--- config.mk ---
export PLATFORM = asap7
export DESIGN_NAME = aes_sbox_stream_ctrl
export DESIGN_NICKNAME = d
export VERILOG_FILES = /design/src/rtl/aes_sbox_stream_ctrl_pkg.sv /design/src/rtl/aes_sbox_stream_ctrl_fifo.sv /design/src/rtl/aes_sbox_stream_ctrl.sv
export SDC_FILE = /design/constraint.sdc
export NUM_CORES = 1
export LEC_CHECK = 0
export ABC_AREA = 1
export BUFFER_PORTS_ARGS = -buffer_cell BUFx2_ASAP7_75t_R
export CORE_MARGIN = 3
export CORE_UTILIZATION = 30
export CORNER = TC
export DETAILED_ROUTE_END_ITERATION = 6
export PLACE_DENSITY = 0.44
export SETUP_SLACK_MARGIN = 15.0
export SLEW_MARGIN = 40
export SYNTH_ARGS = -nofsm -noshare
export SYNTH_HDL_FRONTEND = slang
export SYNTH_SLANG_ARGS = --single-unit
--- constraint.sdc ---
# times in ps, capacitances in fF
create_clock -name ClkxCI -period 670 [get_ports ClkxCI]
set_input_delay 67 -clock ClkxCI [delete_from_list [all_inputs] [get_ports ClkxCI]]
set_output_delay 67 -clock ClkxCI [all_outputs]
set_load 1 [all_outputs]
--- src/rtl/aes_sbox_stream_ctrl_pkg.sv ---
// Constants and sizing helpers shared by the masked AES S-box wrapper and its
// stream controller.
package aes_sbox_stream_ctrl_pkg;

    localparam int SBOX_LATENCY_DEFAULT = 4;
    localparam int SHARES_DEFAULT       = 2;

    // Bits needed to hold any count from 0 up to max_val inclusive.
    function automatic int cnt_width(input int max_val);
        return $clog2(max_val + 1);
    endfunction

    function automatic int ptr_width(input int depth);
        return (depth > 1) ? $clog2(depth) : 1;
    endfunction

endpackage

--- src/rtl/aes_sbox_stream_ctrl_fifo.sv ---
// Share-preserving circular FIFO: each entry holds all shares of one byte,
// and they are stored and returned untouched.
module shared_byte_fifo
    import aes_sbox_stream_ctrl_pkg::*;
#(
    parameter int SHARES = 2,
    parameter int DEPTH  = 6
) (
    input  logic                          clk_i,
    input  logic                          rst_ni,
    input  logic                          wr_en_i,
    input  logic [8*SHARES-1:0]           wr_data_i,
    input  logic                          rd_en_i,
    output logic [8*SHARES-1:0]           rd_data_o,
    output logic [cnt_width(DEPTH)-1:0]   occ_o
);

    localparam int W     = 8 * SHARES;
    localparam int CNT_W = cnt_width(DEPTH);
    localparam int PTR_W = ptr_width(DEPTH);
    localparam logic [PTR_W-1:0] LAST = PTR_W'(DEPTH - 1);

    logic [W-1:0]     mem_q [DEPTH];
    logic [W-1:0]     mem_d [DEPTH];
    logic [PTR_W-1:0] wptr_q, wptr_d, rptr_q, rptr_d;
    logic [CNT_W-1:0] occ_q, occ_d;

    // Pointers wrap explicitly so non-power-of-two depths work.
    always_comb begin
        mem_d  = mem_q;
        wptr_d = wptr_q;
        rptr_d = rptr_q;
        occ_d  = occ_q;
        if (wr_en_i) begin
            mem_d[wptr_q] = wr_data_i;
            wptr_d = (wptr_q == LAST) ? '0 : wptr_q + PTR_W'(1);
        end
        if (rd_en_i) begin
            rptr_d = (rptr_q == LAST) ? '0 : rptr_q + PTR_W'(1);
        end
        case ({wr_en_i, rd_en_i})
            2'b10:   occ_d = occ_q + CNT_W'(1);
            2'b01:   occ_d = occ_q - CNT_W'(1);
            default: occ_d = occ_q;
        endcase
    end

    always_ff @(posedge clk_i or negedge rst_ni) begin
        if (!rst_ni) begin
            for (int i = 0; i < DEPTH; i++) mem_q[i] <= '0;
            wptr_q <= '0;
            rptr_q <= '0;
            occ_q  <= '0;
        end else begin
            mem_q  <= mem_d;
            wptr_q <= wptr_d;
            rptr_q <= rptr_d;
            occ_q  <= occ_d;
        end
    end

    assign rd_data_o = mem_q[rptr_q];
    assign occ_o     = occ_q;

    a_no_write_when_full: assert property (@(posedge clk_i) disable iff (!rst_ni)
        !(wr_en_i && (occ_q == CNT_W'(DEPTH))));

endmodule

--- src/rtl/aes_sbox_stream_ctrl.sv ---
// Feeds a masked pipelined AES S-box one shared byte per cycle and buffers its
// results; credits cover in-flight bytes so no result is ever dropped.
module aes_sbox_stream_ctrl
    import aes_sbox_stream_ctrl_pkg::*;
#(
    parameter int SHARES       = SHARES_DEFAULT,
    parameter int SBOX_LATENCY = SBOX_LATENCY_DEFAULT,
    parameter int FIFO_DEPTH   = 6
) (
    input  logic                  ClkxCI,
    input  logic                  RstxBI,
    input  logic                  InValidxSI,
    output logic                  InReadyxSO,
    input  logic [8*SHARES-1:0]   _InDataxDI,
    output logic [8*SHARES-1:0]   _SboxInxDO,
    input  logic [8*SHARES-1:0]   _SboxOutxDI,
    output logic                  OutValidxSO,
    input  logic                  OutReadyxSI,
    output logic [8*SHARES-1:0]   _OutDataxDO,
    output logic                  BusyxSO
);

    localparam int CNT_W = cnt_width(FIFO_DEPTH);
    localparam int SUM_W = CNT_W + 1;

    logic [SBOX_LATENCY-1:0] vld_pipe_q, vld_pipe_d;
    logic [CNT_W-1:0]        inflight_q, inflight_d;
    logic [CNT_W-1:0]        occ, occ_d;
    logic                    in_ready_q, in_ready_d;
    logic                    accept, capture, dequeue;

    assign accept  = InValidxSI & in_ready_q;
    assign capture = vld_pipe_q[SBOX_LATENCY-1];
    assign dequeue = OutValidxSO & OutReadyxSI;

    // Ready is registered from next-cycle credits, which equals the credit
    // check on current state while keeping it low throughout reset.
    always_comb begin
        vld_pipe_d = SBOX_LATENCY'({vld_pipe_q, accept});
        inflight_d = inflight_q + CNT_W'(accept) - CNT_W'(capture);
        occ_d      = occ;
        if (capture && !dequeue) begin
            occ_d = occ + CNT_W'(1);
        end else if (!capture && dequeue) begin
            occ_d = occ - CNT_W'(1);
        end
        in_ready_d = (SUM_W'(occ_d) + SUM_W'(inflight_d)) < SUM_W'(FIFO_DEPTH);
    end

    always_ff @(posedge ClkxCI or negedge RstxBI) begin
        if (!RstxBI) begin
            vld_pipe_q <= '0;
            inflight_q <= '0;
            in_ready_q <= 1'b0;
        end else begin
            vld_pipe_q <= vld_pipe_d;
            inflight_q <= inflight_d;
            in_ready_q <= in_ready_d;
        end
    end

    // Zero the S-box input on idle cycles so stale shares are never re-presented.
    assign _SboxInxDO = accept ? _InDataxDI : '0;

    shared_byte_fifo #(
        .SHARES (SHARES),
        .DEPTH  (FIFO_DEPTH)
    ) u_fifo (
        .clk_i     (ClkxCI),
        .rst_ni    (RstxBI),
        .wr_en_i   (capture),
        .wr_data_i (_SboxOutxDI),
        .rd_en_i   (dequeue),
        .rd_data_o (_OutDataxDO),
        .occ_o     (occ)
    );

    assign InReadyxSO  = in_ready_q;
    assign OutValidxSO = (occ != '0);
    assign BusyxSO     = (inflight_q != '0) | (occ != '0);

endmodule
==> results.yml, run 1 <==
status:
  status: "finished clean"
worst_setup_path:
  cp-end-kind: "output port"
  start_kind: "flip-flop"
  crit_path_max_fanout: 18
  cpPeakStageDelay_ps: 94
  rr_startpoint: "u_fifo.occ_o[1]"
  crit_arrival_ps: 415
  required_ps: 603
  crit_type: "flip-flop to output port"
  critPathLaunch: "u_fifo.rptr_q[2]"
  critPathSlowestCell: "NAND2x1"
  crit_top_cell: "AO21x1"
  cp_cell_sequence: "INVx2, NAND2x1, AO21x1, AO21x1, OAI21x1, BUFx2"
synth:
  synth.top_cell.area_share_pct: 50.7
  syn_inst: 573
  synth_area_um2: 84.4
  synth_top_area_cell: "DFFASRHQNx1"
  ys_seq_elements: 113
  avgSynthCellArea_um2: 0.147
  yosys_warnings: 1
  seq_area_frac_synth_pct: 50.7
  synthDistinctLibCells: 26
  synth.area.top_cells: "DFFASRHQNx1, AO21x1, NOR2x1"
cts:
  clk_latency_ps: 83
  cts.clk_slew.worst_paths_ps: 14
  cts_htree_levels: 4
  root_buffer: "BUFx4"
  clock_path_buffers: 2
  cts_buffers: 17
  cts.sinks: 113
  cts_tree: "built"
floorplan:
  die_y_um: 22.8
  pin_count: 71
  core-area_um2: 276
  die_x_um: 22.8
  die-area_um2: 519
  rows: 61
  initial_core_util_pct: 30.6
timing:
  hold_viol_final: 0
  maxSlewViolCount: 0
  fin_crit_sh_pct: 71.9
  relSlewSlack_pct: 46.1
  setup_viol: 0
  finalClockSkew_ps: 4.98
  fin_setup_tns_ps: 0
  rsz0062_at_grt: "false"
  worst_pin_slew_ps: 172
  fmax_mhz: 2070
  period_minus_slack_ps: 482
  timing.final.ws_setup_ps: 188
detailed_routing:
  drtIter0Drc: 111
  wl_m2_um: 819
  drcViolationCount: 0
  highest_layer: "M5"
  dr_wl_m4_um: 188
  firstDrtPassIters: 3
  viasPerCell: 6.61
  wl_per_cell_um: 2.37
  ant_nets: 0
  vias: 5807
  routed_wl_um: 2080
  wl_m3_um: 961
placement:
  port-buffer-count: 70
  place_ws_ps: 268
  gp_congestion: 0.512
  dp_hpwl_um: 1390
final_layout:
  drive_above_1_share_pct: 18.3
  nets: 782
  antennaDiodeCount: 0
  area_delta_synth_final_pct: 20.8
  n_fill_cell: 1364
power:
  ir_drop_uv: 1460
  power_density_nw_per_um2: 3610
  p_leak_nw: 85.7
global_route:
  grtUsageTotal_pct: 4.87
  grt_max_degree: 51
  grt_pass1_vias: 5480
  grt_pass1_wl_um: 3150
  grt-ovfl-total: 0
hold_path:
  min_path_type: "input pin to async pin"
run:
  drv_cap: 0
-- worst paths after layout --
check,to,slack (ps),cells past startpoint
worst min-delay path,u_fifo.mem_q[23],10,3
worst max register to register,InReadyxSO,274,11
max in group asynchronous,u_fifo.mem_q[64],522,5
worst min register to register,vld_pipe_q[3],45,1
worst max-delay path,_OutDataxDO[14],188,6
min in group ClkxCI,u_fifo.mem_q[75],14,2
-- cell usage after synthesis --
master / n
OAI21x1: 21
BUFx3: 12
AOI21x1: 2
NAND3x1: 2
AND3x4: 3
NOR2x1: 102
TIEHIx1: 1
XNOR2x2: 2
XOR2x2: 4
BUFx6f: 1
AO21x1: 165
DFFASRHQNx1: 113
AND2x2: 4
BUFx4f: 5
AO31x2: 1
FAx1: 1
NAND3x2: 1
NOR2x2: 1
INVx2: 5
AND3x1: 36
BUFx2: 23
NAND2x2: 3
NAND2x1: 11
OR3x1: 34
NOR3x2: 1
INVx1: 19
-- final cells by class --
type                    count  area (um2)  area share (%)
clock buffers              29        5.34            5.23
clock inverters             1      0.0729          0.0715
inverters                  24        1.14            1.11
multi-input cells         394        37.0            36.2
flip-flops and latches    113        42.8            42.0
well taps                 122        3.56            3.49
tie cells                 113        4.94            4.85
repair buffers             82        7.14            7.00
-- sequential cells by signal, summed over array words and instances, names as in the netlist --
name and count:
InReadyxSO 1, inflight_q 3, u_fifo.mem_q 96, u_fifo.occ_o 3
u_fifo.rptr_q 3, u_fifo.wptr_q 3, vld_pipe_q 4
-- worst max-delay path, delay by kind of cell, from the launching register on --
kind | cells | cell delay, ps
AND/OR/NAND/NOR | 1 | 94
buffers and inverters | 2 | 92
AO/OA/AOI/OAI | 3 | 76
flip-flops | 1 | 64
-- power by group --
group | total (W) | internal [W] | switching (W)
Clock | 0.000242 | 0.000161 | 0.0000807
Combinational | 0.0000171 | 0.00000459 | 0.0000124
Sequential | 0.000110 | 0.000110 | 0
Total | 0.000368 | 0.000275 | 0.0000931
-- layout by cell type (no fill, tap or decap), types with 2 or more instances in the layout --
cell and instances:
INVx2 6, NOR2x1 102, XNOR2x2 2, BUFx10 23
DFFASRHQNx1 113, INVx1 18, XOR2x2 4, BUFx3 6
AND3x1 36, OAI21x1 21, TIEHIx1 113, BUFx6f 3
NAND3x1 2, AND3x4 3, NAND2x1 11, BUFx2 73
OR3x1 34, BUFx8 3, BUFx24 2, NAND2x2 3
AO21x1 165, AND2x2 4, AOI21x1 2
-- what timing repair did --
action	in CTS	in global routing
resized for setup	0	0
endpoints found under the hold margin	22	0
setup buffers	0	0
hold buffers	1	0
-- per-layer routing --
metal	GRT usage (%)	up-vias
M6	0	0
M7	0	-
M3	9.25	263
M2	10.4	3320
M1	-	2156
M4	2.37	68
M5	1.86	0
-- per-stage QoR --
stage | cell area [um2] | total power, W | hold WS, ps | util, % | cells
after floorplan | 89.3 | 0.000117 | 45.8 | - | 685
after global placement | 95.1 | 0.000127 | 47.7 | 34.5 | 842
after detailed placement | 96.5 | 0.000129 | 48.0 | 35.0 | 847
after CTS | 102 | 0.000372 | 8.63 | 37.0 | 878
after global routing | 102 | 0.000379 | 6.08 | 37.0 | 878
final | 102 | 0.000368 | 10.1 | 37.0 | 878
-- logic make-up after synthesis --
logic type,share of synthesized area (%)
buffers and inverters,5.42
XOR/XNOR,1.14
flip-flops,50.7
AO/OA/AOI/OAI,20.5
AND/OR/NAND/NOR,21.9
adder cells (fa/ha/maj),0.242
other,0.0518
No activity file was read; power rests on OpenSTA's default activity.
==> run 2, diff against run 1 <==
--- a/config.mk
+++ b/config.mk
@@ -5,7 +5,7 @@
 export SDC_FILE = /design/constraint.sdc
 export NUM_CORES = 1
 export LEC_CHECK = 0
-export ABC_AREA = 1
+export ABC_AREA = 0
 export BUFFER_PORTS_ARGS = -buffer_cell BUFx2_ASAP7_75t_R
 export CORE_MARGIN = 3
 export CORE_UTILIZATION = 30
==> constraint.sdc (replaced) <==
# times in ps, capacitances in fF
create_clock -name ClkxCI -period 450 [get_ports ClkxCI]
set_input_delay 45 -clock ClkxCI [delete_from_list [all_inputs] [get_ports ClkxCI]]
set_output_delay 45 -clock ClkxCI [all_outputs]
set_load 1 [all_outputs]
==> run 2 against run 1 <==
Net effect: hold slack worse by 4.2 ps; routed wire length increased by 1.2%; first-iteration DRC count up 9.9%; setup slack worse by 140 ps; critical path depth unchanged; combinational power increased to 46 times the previous value; cell area increased by 1.7%; flip-flop and latch count is the same; area after synthesis increased by 1.5%; critical path type unchanged; critical endpoint is now _OutDataxDO[12]; largest power group is now combinational logic.
==> results.yml, run 2 <==
status:
  status: "finished clean"
cts:
  cts_hold_buf: 18
  cts.clk_slew.worst_paths_ps: 14
  clock_path_buffers: 2
  cts_buffers: 17
  cts_tree: "built"
  cts_resized: 0
  clk_latency_ps: 84
  root_buffer: "BUFx4"
  cts.sinks: 113
  post-cts-setup-buffer-count: 0
  cts_htree_levels: 4
timing:
  fmax_mhz: 2460
  fin_crit_sh_pct: 90.2
  setup_viol: 0
  relSlewSlack_pct: 46.7
  worst_pin_slew_ps: 171
  rsz0062_at_grt: "false"
  timing.final.ws_setup_ps: 43.9
  finalClockSkew_ps: 5.40
  hold_viol_final: 0
  maxSlewViolCount: 0
  fin_setup_tns_ps: 0
  whs_ps: 5.86
  period_minus_slack_ps: 406
floorplan:
  initial_core_util_pct: 30.9
  die-area_um2: 524
  pin_count: 71
  die_y_um: 22.9
  die_x_um: 22.9
  core-area_um2: 277
  rows: 61
detailed_routing:
  drcViolationCount: 0
  drtIter0Drc: 122
  wl_m2_um: 793
  firstDrtPassIters: 3
  wl_per_cell_um: 2.31
  wl_m3_um: 1040
  viasPerCell: 6.53
  dr_wl_m4_um: 198
  routed_wl_um: 2110
  ant_nets: 0
  vias: 5965
synth:
  yosys_warnings: 1
  ys_seq_elements: 113
  seq_area_frac_synth_pct: 50.0
  synth_area_um2: 85.7
  ys_top_cells_by_count: "DFFASRHQNx1, AO21x1, NAND2x1, NOR2x1, INVx1"
  synth.top_cell.area_share_pct: 50.0
  synth.area.top_cells: "DFFASRHQNx1, AO21x1, NAND2x1"
  synth_top_area_cell: "DFFASRHQNx1"
  syn_inst: 586
  synthDistinctLibCells: 32
  synth.most_common_cell: "DFFASRHQNx1"
  ys.flop_type: "DFFASRHQNx1"
  avgSynthCellArea_um2: 0.146
  synthArstFlopShare_pct: 100
global_route:
  grt_pass1_vias: 5773
  grtUsageTotal_pct: 4.86
  grt-ovfl-total: 0
  grt_pass1_wl_um: 3220
  grt_max_degree: 84
power:
  power_w: 0.00175
  p_leak_nw: 67.9
  power_density_nw_per_um2: 16900
  ir_drop_uv: 3580
run:
  drv_cap: 0
placement:
  port-buffer-count: 70
  place_ws_ps: 92.8
  dp_hpwl_um: 1360
  gp_congestion: 0.514
worst_setup_path:
  start_kind: "flip-flop"
  cp-end-kind: "output port"
  critical_path.top_delay_family: "buffers and inverters"
  cp_cell_sequence: "BUFx3, NAND2x1, OA211x2, AO21x1, AO32x1, BUFx2"
  crit_buf_inv: 2
  critPathSlowestCell: "BUFx3"
  crit_type: "flip-flop to output port"
  crit_arrival_ps: 361
  crit_path_max_fanout: 49
  required_ps: 405
  cpPeakStageDelay_ps: 77
  worst-r2r-setup-slack_ps: 91
final_layout:
  largest_register_ffs: 96
  drive_above_1_share_pct: 28.3
  reg.largest.list: "u_fifo.mem_q: 96 flops, vld_pipe_q: 4 flops"
  final_cell_mix: "DFFASRHQNx1, TIEHIx1, AO21x1"
  nets: 816
  top_register: "u_fifo.mem_q"
  n_fill_cell: 1368
  area_delta_synth_final_pct: 21.1
  antennaDiodeCount: 0
hold_path:
  min_path_type: "input pin to async pin"
==> run 2: changes by cell type after synthesis, sizes merged, moves of 18 or more <==
cell and delta:
AO21 -66, NAND2 +54, NOR2 -34, OA21 +20, OR3 -31, OA211 +18
==> run 2: metrics by stage <==
step / utilization (%) / std cells / cell area, um2
6_report: 37.4 / 914 / 104
2_1_floorplan: - / 698 / 90.6
4_1_cts: 37.4 / 914 / 104
5_1_grt: 37.4 / 914 / 104
3_3_place_gp: 35.0 / 864 / 97.2
3_5_place_dp: 35.0 / 864 / 97.2
==> run 2: layer usage <==
layer	vias to the layer above	GRT usage (%)	share of wire [%]
M1	2231	-	-
M2	3421	9.73	38
M3	256	9.81	49
M4	53	2.61	9.4
M5	4	1.55	3.5
M6	0	0.0566	0.095
M7	-	0	0
==> run 2: final timing paths <==
check                                       from                to  cells after the start
worst max-delay path            u_fifo.rptr_q[1]   _OutDataxDO[12]                      6
worst min-delay path                      RstxBI  u_fifo.mem_q[69]                      3
worst max register to register   u_fifo.occ_o[0]        InReadyxSO                      8
worst min register to register     vld_pipe_q[2]     vld_pipe_q[3]                      1
max in group asynchronous                 RstxBI  u_fifo.mem_q[14]                      3
min in group ClkxCI              _SboxOutxDI[11]  u_fifo.mem_q[11]                      3
==> run 2: area by class of cell <==
class	count	area, um2	share of cell area, %
tie cells	113	4.94	4.76
clock inverters	7	0.525	0.506
inverters	40	1.82	1.76
flip-flops and latches	113	42.8	41.3
clock buffers	25	4.75	4.58
well taps	122	3.56	3.43
multi-input cells	392	37.5	36.1
repair buffers	102	7.83	7.55
==> run 2: report_power, final <==
part	switching, W	total (W)	internal (W)	leakage (nW)
Clock	0.000129	0.000349	0.000220	7.54
Combinational	0.000378	0.000791	0.000413	41.3
Sequential	0.000116	0.000609	0.000493	19.0
Total	0.000623	0.00175	0.00113	67.9
==> run 2: kinds of logic after synthesis <==
kind of cell | count (synthesis) | synth area share (%)
XOR/XNOR | 9 | 1.68
buffers and inverters | 80 | 6.19
AO/OA/AOI/OAI | 173 | 19.9
flip-flops | 113 | 50.0
adder cells (fa/ha/maj) | 1 | 0.238
AND/OR/NAND/NOR | 209 | 21.9
other | 1 | 0.0510
==> run 2: worst register-to-register path: stages, from the launching register on <==
cell and delay (ps):
DFFASRHQNx1 91, NAND3x2 36, NAND2x1 21, XOR2x2 43
OR3x1 19, OA21x2 24, FAx1 59, INVx1 17
AO221x2 33
